===== config.mk =====
export PLATFORM = asap7
export DESIGN_NAME = nco_burst_ctrl_flat
export DESIGN_NICKNAME = d
export VERILOG_FILES = /design/src/rtl/nco_burst_ctrl_if.sv /design/src/rtl/nco_burst_ctrl.sv /design/src/flat_wrapper.sv
export SDC_FILE = /design/constraint.sdc
export NUM_CORES = 1
export LEC_CHECK = 0
export ABC_AREA = 1
export BUFFER_PORTS_ARGS = -buffer_cell BUFx4_ASAP7_75t_R
export CAP_MARGIN = 25
export CORE_ASPECT_RATIO = 0.7
export CORE_MARGIN = 1.2
export CORE_UTILIZATION = 43
export CORNER = TC
export DETAILED_ROUTE_END_ITERATION = 8
export GPL_TIMING_DRIVEN = 0
export PLACE_DENSITY = 0.68
export SETUP_SLACK_MARGIN = 20.0
export SLEW_MARGIN = 0
export SYNTH_ARGS = -nofsm -noshare
export SYNTH_HDL_FRONTEND = slang
export SYNTH_SLANG_ARGS = --single-unit

===== constraint.sdc =====
# times in ps, capacitances in fF
create_clock -name clk -period 320 [get_ports clk]
set_input_delay 64 -clock clk [delete_from_list [all_inputs] [get_ports clk]]
set_output_delay 64 -clock clk [all_outputs]
set_load 5 [all_outputs]

===== src/rtl/nco_burst_ctrl_if.sv =====
// Burst-control bundle between the acquisition sequencer, the NCO core and the controller.
// The controller is the slave side; the sequencer/NCO/testbench drive the master side.
interface nco_burst_ctrl_if #(
  parameter int APR  = 32,
  parameter int CNTW = 16
);
  logic            start;
  logic            abort;
  logic [APR-1:0]  cfg_inc;
  logic [APR-1:0]  cfg_step;
  logic [CNTW-1:0] cfg_len;
  logic            nco_valid;
  logic            nco_clken;
  logic [APR-1:0]  nco_phi_inc;
  logic            smp_valid;
  logic [CNTW-1:0] smp_idx;
  logic            busy;
  logic            done;
  logic            err;

  modport slave (
    input  start, abort, cfg_inc, cfg_step, cfg_len, nco_valid,
    output nco_clken, nco_phi_inc, smp_valid, smp_idx, busy, done, err
  );

  modport master (
    output start, abort, cfg_inc, cfg_step, cfg_len, nco_valid,
    input  nco_clken, nco_phi_inc, smp_valid, smp_idx, busy, done, err
  );
endinterface


===== src/rtl/nco_burst_ctrl.sv =====
// Sequences an NCO core through one acquisition burst: pipeline fill, then exactly
// cfg_len qualified samples with an optional linear chirp on the phase increment.
module nco_burst_ctrl #(
  parameter int APR  = 32,
  parameter int CNTW = 16,
  parameter int LAT  = 8,
  parameter int TMO  = 4
) (
  input logic            clk,
  input logic            reset_n,
  nco_burst_ctrl_if.slave bus
);
  localparam int FW = $clog2(LAT + TMO + 1);

  typedef enum logic [1:0] {IDLE, PRIME, RUN, DONE} state_t;

  state_t          state;
  logic            clken_q, busy_q, done_q, err_q;
  logic [APR-1:0]  phi_q, step_q;
  logic [CNTW-1:0] len_q, idx_q;
  logic [FW-1:0]   fill_q;

  always_ff @(posedge clk or negedge reset_n) begin
    if (!reset_n) begin
      state   <= IDLE;
      clken_q <= 1'b0;
      busy_q  <= 1'b0;
      done_q  <= 1'b0;
      err_q   <= 1'b0;
      phi_q   <= '0;
      step_q  <= '0;
      len_q   <= '0;
      idx_q   <= '0;
      fill_q  <= '0;
    end else if (bus.abort) begin
      // abort drops the burst silently: no done pulse, err left as-is
      state   <= IDLE;
      clken_q <= 1'b0;
      busy_q  <= 1'b0;
      done_q  <= 1'b0;
      idx_q   <= '0;
    end else begin
      case (state)
        IDLE: begin
          done_q <= 1'b0;
          if (bus.start) begin
            step_q <= bus.cfg_step;
            len_q  <= bus.cfg_len;
            err_q  <= 1'b0;
            fill_q <= '0;
            if (bus.cfg_len != '0) begin
              state   <= PRIME;
              phi_q   <= bus.cfg_inc;
              clken_q <= 1'b1;
              busy_q  <= 1'b1;
            end else begin
              state  <= DONE;
              done_q <= 1'b1;
            end
          end
        end
        PRIME: begin
          if (bus.nco_valid) begin
            state <= RUN;
          end else if (fill_q == FW'(LAT + TMO - 1)) begin
            state   <= DONE;
            err_q   <= 1'b1;
            clken_q <= 1'b0;
            busy_q  <= 1'b0;
            done_q  <= 1'b1;
          end else begin
            fill_q <= fill_q + 1'b1;
          end
        end
        RUN: begin
          // chirp applies after each flagged sample; gaps in nco_valid hold everything
          if (bus.nco_valid) begin
            idx_q <= idx_q + 1'b1;
            phi_q <= phi_q + step_q;
            if (idx_q == len_q - CNTW'(1)) begin
              state   <= DONE;
              clken_q <= 1'b0;
              busy_q  <= 1'b0;
              done_q  <= 1'b1;
            end
          end
        end
        DONE: begin
          state  <= IDLE;
          done_q <= 1'b0;
          idx_q  <= '0;
        end
        default: state <= IDLE;
      endcase
    end
  end

  assign bus.nco_clken   = clken_q;
  assign bus.nco_phi_inc = phi_q;
  assign bus.smp_valid   = (state == RUN) & bus.nco_valid;
  assign bus.smp_idx     = idx_q;
  assign bus.busy        = busy_q;
  assign bus.done        = done_q;
  assign bus.err         = err_q;
endmodule


===== src/flat_wrapper.sv =====
// flat-port wrapper written by rule: the top's interface ports become plain ports
module nco_burst_ctrl_flat 
#(
  parameter int APR  = 32,
  parameter int CNTW = 16,
  parameter int LAT  = 8,
  parameter int TMO  = 4
)
  (clk, reset_n, bus_start, bus_abort, bus_cfg_inc, bus_cfg_step, bus_cfg_len, bus_nco_valid, bus_nco_clken, bus_nco_phi_inc, bus_smp_valid, bus_smp_idx, bus_busy, bus_done, bus_err);
  nco_burst_ctrl_if #(.APR(APR), .CNTW(CNTW)) bus_i ();
  input logic clk;
  input logic reset_n;
  input wire logic [$bits(bus_i.start)-1:0] bus_start;
  input wire logic [$bits(bus_i.abort)-1:0] bus_abort;
  input wire logic [$bits(bus_i.cfg_inc)-1:0] bus_cfg_inc;
  input wire logic [$bits(bus_i.cfg_step)-1:0] bus_cfg_step;
  input wire logic [$bits(bus_i.cfg_len)-1:0] bus_cfg_len;
  input wire logic [$bits(bus_i.nco_valid)-1:0] bus_nco_valid;
  output wire logic [$bits(bus_i.nco_clken)-1:0] bus_nco_clken;
  output wire logic [$bits(bus_i.nco_phi_inc)-1:0] bus_nco_phi_inc;
  output wire logic [$bits(bus_i.smp_valid)-1:0] bus_smp_valid;
  output wire logic [$bits(bus_i.smp_idx)-1:0] bus_smp_idx;
  output wire logic [$bits(bus_i.busy)-1:0] bus_busy;
  output wire logic [$bits(bus_i.done)-1:0] bus_done;
  output wire logic [$bits(bus_i.err)-1:0] bus_err;
  assign bus_i.start = bus_start;
  assign bus_i.abort = bus_abort;
  assign bus_i.cfg_inc = bus_cfg_inc;
  assign bus_i.cfg_step = bus_cfg_step;
  assign bus_i.cfg_len = bus_cfg_len;
  assign bus_i.nco_valid = bus_nco_valid;
  assign bus_nco_clken = bus_i.nco_clken;
  assign bus_nco_phi_inc = bus_i.nco_phi_inc;
  assign bus_smp_valid = bus_i.smp_valid;
  assign bus_smp_idx = bus_i.smp_idx;
  assign bus_busy = bus_i.busy;
  assign bus_done = bus_i.done;
  assign bus_err = bus_i.err;
  nco_burst_ctrl #(.APR(APR), .CNTW(CNTW), .LAT(LAT), .TMO(TMO)) u_core (.clk(clk), .reset_n(reset_n), .bus(bus_i));
endmodule

# Word-level counts from Yosys, hierarchy flattened
# Index checks and enable logic that the tools add are counted.
[op_classes] n_addsub=4 n_eq_ne=18 mux=37 bitwise_logic=2 n_reduce_logical=14
[ops] cell="32-bit 2-to-1 mux" n=3
[ops] cell="32-bit one-hot mux with 2 select lines" n=1
[ops] cell="32-bit adder" n=1
[ops] cell="16-bit 2-to-1 mux" n=2
[ops] cell="16-bit one-hot mux with 2 select lines" n=1
[ops] cell="16-bit by 1-bit adder with 16-bit output (second input constant)" n=1
[ops] cell="16-bit equality test" n=1
[ops] cell="16-bit nonzero test" n=1
[ops] cell="16-bit by 1-bit subtractor with 16-bit output (second input constant)" n=1
[ops] cell="1-bit 2-to-1 mux" n=15
[ops] cell="5-bit AND reduction" n=3
[ops] cell="2-bit 2-to-1 mux" n=7
[ops] cell="4-bit 2-to-1 mux" n=3
[ops] cell="3-bit by 2-bit != test with 1-bit output (second input constant)" n=3
[ops] cell="3-bit != test (second input constant)" n=3
[ops] cell="2-bit != test (second input constant)" n=4
[ops] cell="2-bit one-hot mux with 4 select lines" n=1
[ops] cell="4-bit one-hot mux with 2 select lines" n=1
[ops] cell="4-bit AND reduction" n=2
[ops] cell="7-bit AND reduction" n=1
[ops] cell="4-bit by 1-bit adder with 4-bit output (second input constant)" n=1
[ops] cell="2-bit equality test (second input constant)" n=2
[ops] cell="4-bit equality test (second input constant)" n=1
[ops] cell="2-bit by 1-bit != test with 1-bit output (second input constant)" n=2
[ops] cell="other kinds (13)" n=14
[word_totals] register_bits=105 input_bits=85 out_inout_bits=53 word_cells=84

# Logic depth before layout (Yosys ltp)
[logic_depth] word_depth=6 ltp_mapped=14 mapped_depth_nobuf=14

# Worst setup path before layout
# No wires, ideal clock.
[synth_timing] kind="register to register" start="register u_core.len_q[4]" end="register u_core.state[1]" setup_ps=21.2 t_arrival_ps=345.7 required_time_ps=298.8 slack_ps=-46.9 path_stages_with_launch=14 n_path_buf=0 synth_period_minus_slack_ps=366.9 path_cell_list="DFFASRHQNx1 -> NAND2x1 -> NOR2x1 -> NAND2x2 -> OAI21x1 -> NAND2x1 -> NOR2x1 -> OAI21x1 -> NOR2x1 -> NAND3x2 -> NAND2x2 -> NAND2x2 -> NAND2x2 -> NAND2x2"
[synth_between] elab_chain_cells=4
[synth_lines] element="start, declared" line_no="nco_burst_ctrl.sv:20" text="logic [CNTW-1:0] len_q, idx_q;"
[synth_lines] element="start signal, assigned" line_no="nco_burst_ctrl.sv:48" text="len_q <= bus.cfg_len;"
[synth_lines] element="16-bit by 1-bit subtractor with 16-bit output" line_no="nco_burst_ctrl.sv:80" text="if (idx_q == len_q - CNTW'(1)) begin"
[synth_lines] element="16-bit equality test" line_no="nco_burst_ctrl.sv:80"
[synth_lines] element="3-bit by 2-bit != test with 1-bit output (no source line)"
[synth_lines] element="4-bit AND reduction (no source line)"
[synth_lines] element="end signal, assigned" line_no="nco_burst_ctrl.sv:81" text="state <= DONE;"
[synth_lines] element="end signal, assigned" line_no="nco_burst_ctrl.sv:89" text="state <= IDLE;"
[synth_lines] element="end signal, assigned" line_no="nco_burst_ctrl.sv:93" text="default: state <= IDLE;"
[synth_lines] element="end, declared" line_no="nco_burst_ctrl.sv:17" text="state_t state;"
# No other way between the ends.
# A chain may end at the register's enable or synchronous reset.

# Worst setup path after layout
[layout_timing] start="register u_core.phi_q[0], in the netlist u_core.bus.nco_phi_inc[0]" end="register u_core.phi_q[16], in the netlist u_core.bus.nco_phi_inc[16]"
[layout_between] elab_chain_cells=3
[layout_lines] element="start, declared" line_no="nco_burst_ctrl.sv:19" text="logic [APR-1:0] phi_q, step_q;"
[layout_lines] element="start signal, assigned" line_no="nco_burst_ctrl.sv:53" text="phi_q <= bus.cfg_inc;"
[layout_lines] element="start signal, assigned" line_no="nco_burst_ctrl.sv:79" text="phi_q <= phi_q + step_q;"
[layout_lines] element="32-bit adder" line_no="nco_burst_ctrl.sv:79"
[layout_lines] element="32-bit 2-to-1 mux" line_no="nco_burst_ctrl.sv:77" text="if (bus.nco_valid) begin"
[layout_lines] element="32-bit one-hot mux with 2 select lines" line_no="nco_burst_ctrl.sv:43" text="case (state)"
# No other way between the ends. The select of a mux whose other input is x is not followed.

==> results.txt <==
* Run status: finished with violations
* Violations in the final reports: negative setup slack
- Post-Synthesis Cells: roughly 1,000
- Clk Latency, worst-skew pair: 71 ps
- H-tree depth reported by CTS: 3
* Clock sinks: approximately 110
* Final standard cell count with taps included and fillers excluded: 1,527
- The final-report max-slew violation count came to 0.
- At the pin with the least slew margin, the transition time is slightly above 80 ps.
- Fraction of the yosys area taken by sequential cells: 31.2%
- After synthesis the netlist holds a flip-flop and latch count of 105.
- In the finished design, the share of the clock period the worst path needs comes to 113%.
- The top cell type by area accounts for 31.2% of the synthesized area.
- Final wirelength: 3370 µm
- Pin count of the biggest net entering global routing: 106
* Max-Cap Viols: 0
- Average instance area after synthesis: 0.122 µm²
* Drt drc: 0
- Core box area: 288 µm²
- The via count of the first global-routing pass came to 9,563.
- The mapped netlist covers 128 µm².
* Count of warnings emitted by yosys: 1
* Number of library cell types mapped by synthesis: 40
- At the worst endpoint, the required time is 371 ps.
* Peak supply drop: 7440 µV
- The final number of hold-violating endpoints was 0.
- For this run, the post-layout net count is 1,505.
- FFs w/ async S/R, synth: 100%
- Min Tclk post-route: about 360 ps
- Leakage dissipation: 135 nW
* Detail Placement HPWL: 2620 µm
- Clock slew at reported path FFs: 33 ps
- Data on the critical path arrives at its endpoint at 412 ps.
- Chip Width: between 20 and 25 µm
- First-pass GRT wire length: 5100 µm
- In this run the power density over the cells is 24,100 nW/µm².
- Derived from the worst setup path, the maximum achievable clock frequency is between 2000 and 3000 MHz.
* Worst Setup Start Kind: flip-flop
- In this run the tool buffered the top-level ports with about 140 buffer cells.
- In the post-route analysis, the smallest setup slack over all paths is -40.8 ps.
- Root Buffer: BUFx4
- Placed cells: approximately 1,400
- Die boundary height: 16.8 µm
- Global routing consumed, over all layers together, a little over a tenth of the routing resources.
- Violation count after the first detailed-route iteration: around 170
- Summed over all instances, the cell type with the most area after synthesis is DFFASRHQNx1.
- The congestion estimate from routability-driven global placement came to around 0.6.
- Global routing finished with a remaining overflow of 0.
* Highest net fanout along the worst path: 3
- Worst slew margin: roughly three quarters
* Category of the worst setup path capture point: flip-flop
* Full die area: between 300 and 400 µm²
* Via count normalized by instance count: 7.13
* Slowest stage cell, crit path: DFFASRHQNx1
* Clock tree from TritonCTS: done
* Share of post-route cells with drive strength above 1: 37.5%
- Type of the worst setup path: reg -> reg
- Io pins: 138
- Once detail routing completed, the nets flagged for antenna violations numbered 0.
- # setup viols final: 19
- For the final database, setup skew stands at 7.05 ps.
- In this run the deepest clock path goes through 2 buffers.
- Number of vias in the routed layout: 10,886
- Relative to the synthesized area, the layout overhead comes to 30.1%.
* Crit path largest cell delay: 71 ps
* Sum of buffers and inverters on the critical path: 2
- Antenna Diode Count: 0
- The first TritonRoute pass finished after 4 iterations.
- Leading register cell type out of synthesis: DFFASRHQNx1
- The cell family contributing the most delay on the critical path is simple AND/OR/NAND/NOR gates.
* # rows: 52
- The path class of the tightest hold or removal check is in -> async.
- Number of clock buffers inserted by TritonCTS: 9
* RSZ-0062 raised after global routing: yes
- Sorting the synthesized cells by area gives the leading types as DFFASRHQNx1 31%, AO21x1 11%, NOR2x1 8.1%.
- The cell that appears most often on the critical path is NOR2x1.
* Average wire per cell in the routed design: between 2 and 2.5 µm
- CP Cell Sequence: NOR2x1, FAx1, INVx1, AOI211x1, NOR2x1, AND2x2, OAI21x1, BUFx3, AOI21x1, XNOR2x2, NAND2x1, AO22x1
- Adding up every negative setup slack in the final design gives -476 ps.
- The initial utilization of the core area, before any placement, comes to 44.3%.
## cells in the mapped netlist, types with 4 or more instances
cell type and instances:
AND2x2 85, AND3x1 37, AO21x1 156, AO22x1 8, AO32x1 6, AOI21x1 48, AOI22x1 4, BUFx2 25
DFFASRHQNx1 105, INVx1 147, INVx2 4, NAND2x1 79, NAND2x2 8, NAND3x1 21, NOR2x1 119, NOR3x1 7
OA21x2 27, OAI21x1 61, OR3x1 9, XNOR2x2 9, XOR2x2 48
## sequential cells by signal, indices dropped and copies added, names as in the netlist
name / count
u_core.bus.err: 1
u_core.bus.nco_clken: 1
u_core.state: 2
u_core.bus.smp_idx: 16
u_core.len_q: 16
u_core.bus.done: 1
u_core.step_q: 32
u_core.fill_q: 4
u_core.bus.nco_phi_inc: 32
## per-stage QoR
stage	util [%]	setup WS [ps]	cell area (µm²)	total power [mW]	hold WS [ps]
3_3_place_gp	52.1	-57.8	150	3.33	65.2
6_report	57.7	-40.8	166	4.00	11.4
4_1_cts	56.4	-38.6	163	3.91	12.3
2_1_floorplan	-	-31.5	133	2.94	42.8
5_1_grt	57.7	-51.3	166	4.15	5.11
3_5_place_dp	52.1	-62.0	150	3.35	64.6
## what timing repair did
action                                  4_1_cts  5_1_grt
pin swaps                                    62       42
endpoints found under the hold margin         0       19
endpoints found under the setup margin       77       51
resized for setup                            46       15
setup buffers                                98       24
hold buffers                                  0        1
## final timing paths
check                      depth (start not counted)                    endpoint                      start  slack [ps]
max reg2reg                                       12  u_core.bus.nco_phi_inc[16]  u_core.bus.nco_phi_inc[0]         -41
max                                               12  u_core.bus.nco_phi_inc[16]  u_core.bus.nco_phi_inc[0]         -41
min reg2reg                                        1      u_core.bus.smp_idx[14]     u_core.bus.smp_idx[14]          71
max in group asynchronous                          3  u_core.bus.nco_phi_inc[18]                    reset_n         215
min                                                2      u_core.bus.smp_idx[13]                    reset_n          11
min in group clk                                   2            u_core.step_q[8]            bus_cfg_step[8]          14
## area by class of cell
class                      instances  area [µm²]
fill                            1644         122
multi-input combinational        755        80.8
sequential                       105        39.8
timing repair buffer             261        25.7
inverter                         152        7.14
tie                              105        4.59
buffer                            30        3.31
tap                              104        3.03
clock buffer                      12        1.34
clock inverter                     3       0.496
## cell usage in the layout (no fill, tap or decap), types with 33 or more instances in the layout
master,netlist,final
BUFx3,3,122
AND3x1,37,33
NOR2x1,119,115
XOR2x2,48,48
AOI21x1,48,48
TIEHIx1,1,105
DFFASRHQNx1,105,105
AND2x2,85,70
AO21x1,156,153
NAND2x1,79,74
BUFx4,0,145
INVx1,147,131
OAI21x1,61,61
## where the power goes
group,internal (mW),switching [mW]
combinational,1.46,1.60
sequential,0.582,0.142
clock,0.0807,0.135
## worst reg2reg max path: stages, from the launching register on
cell         delay (ps)
DFFASRHQNx1          71
NOR2x1               25
FAx1                 27
INVx1                16
AOI211x1             20
NOR2x1               24
AND2x2               27
OAI21x1              16
BUFx3                24
AOI21x1              19
XNOR2x2              40
NAND2x1              10
AO22x1               24
## metal layers
layer	global-route usage (%)	wire, µm	up-vias
M2	27.9	1430	6003
M4	3.48	409	106
M6	0	3	0
M3	17.8	1410	746
M7	0	0	-
M1	-	-	4029
M5	2.45	113	2
## kinds of logic after synthesis
| family | count (synthesis) | share of synthesized area, % |
|---|---|---|
| buffers and inverters | 183 | 7.26 |
| and+or+nand+nor | 376 | 28.3 |
| xor gates and xnor gates | 58 | 7.29 |
| adders and majority gates | 1 | 0.160 |
| AOI/OAI and AO/OA | 320 | 25.8 |
| other | 1 | 0.0342 |
| DFF | 105 | 31.2 |
No activity file was read; power rests on OpenSTA's default activity.
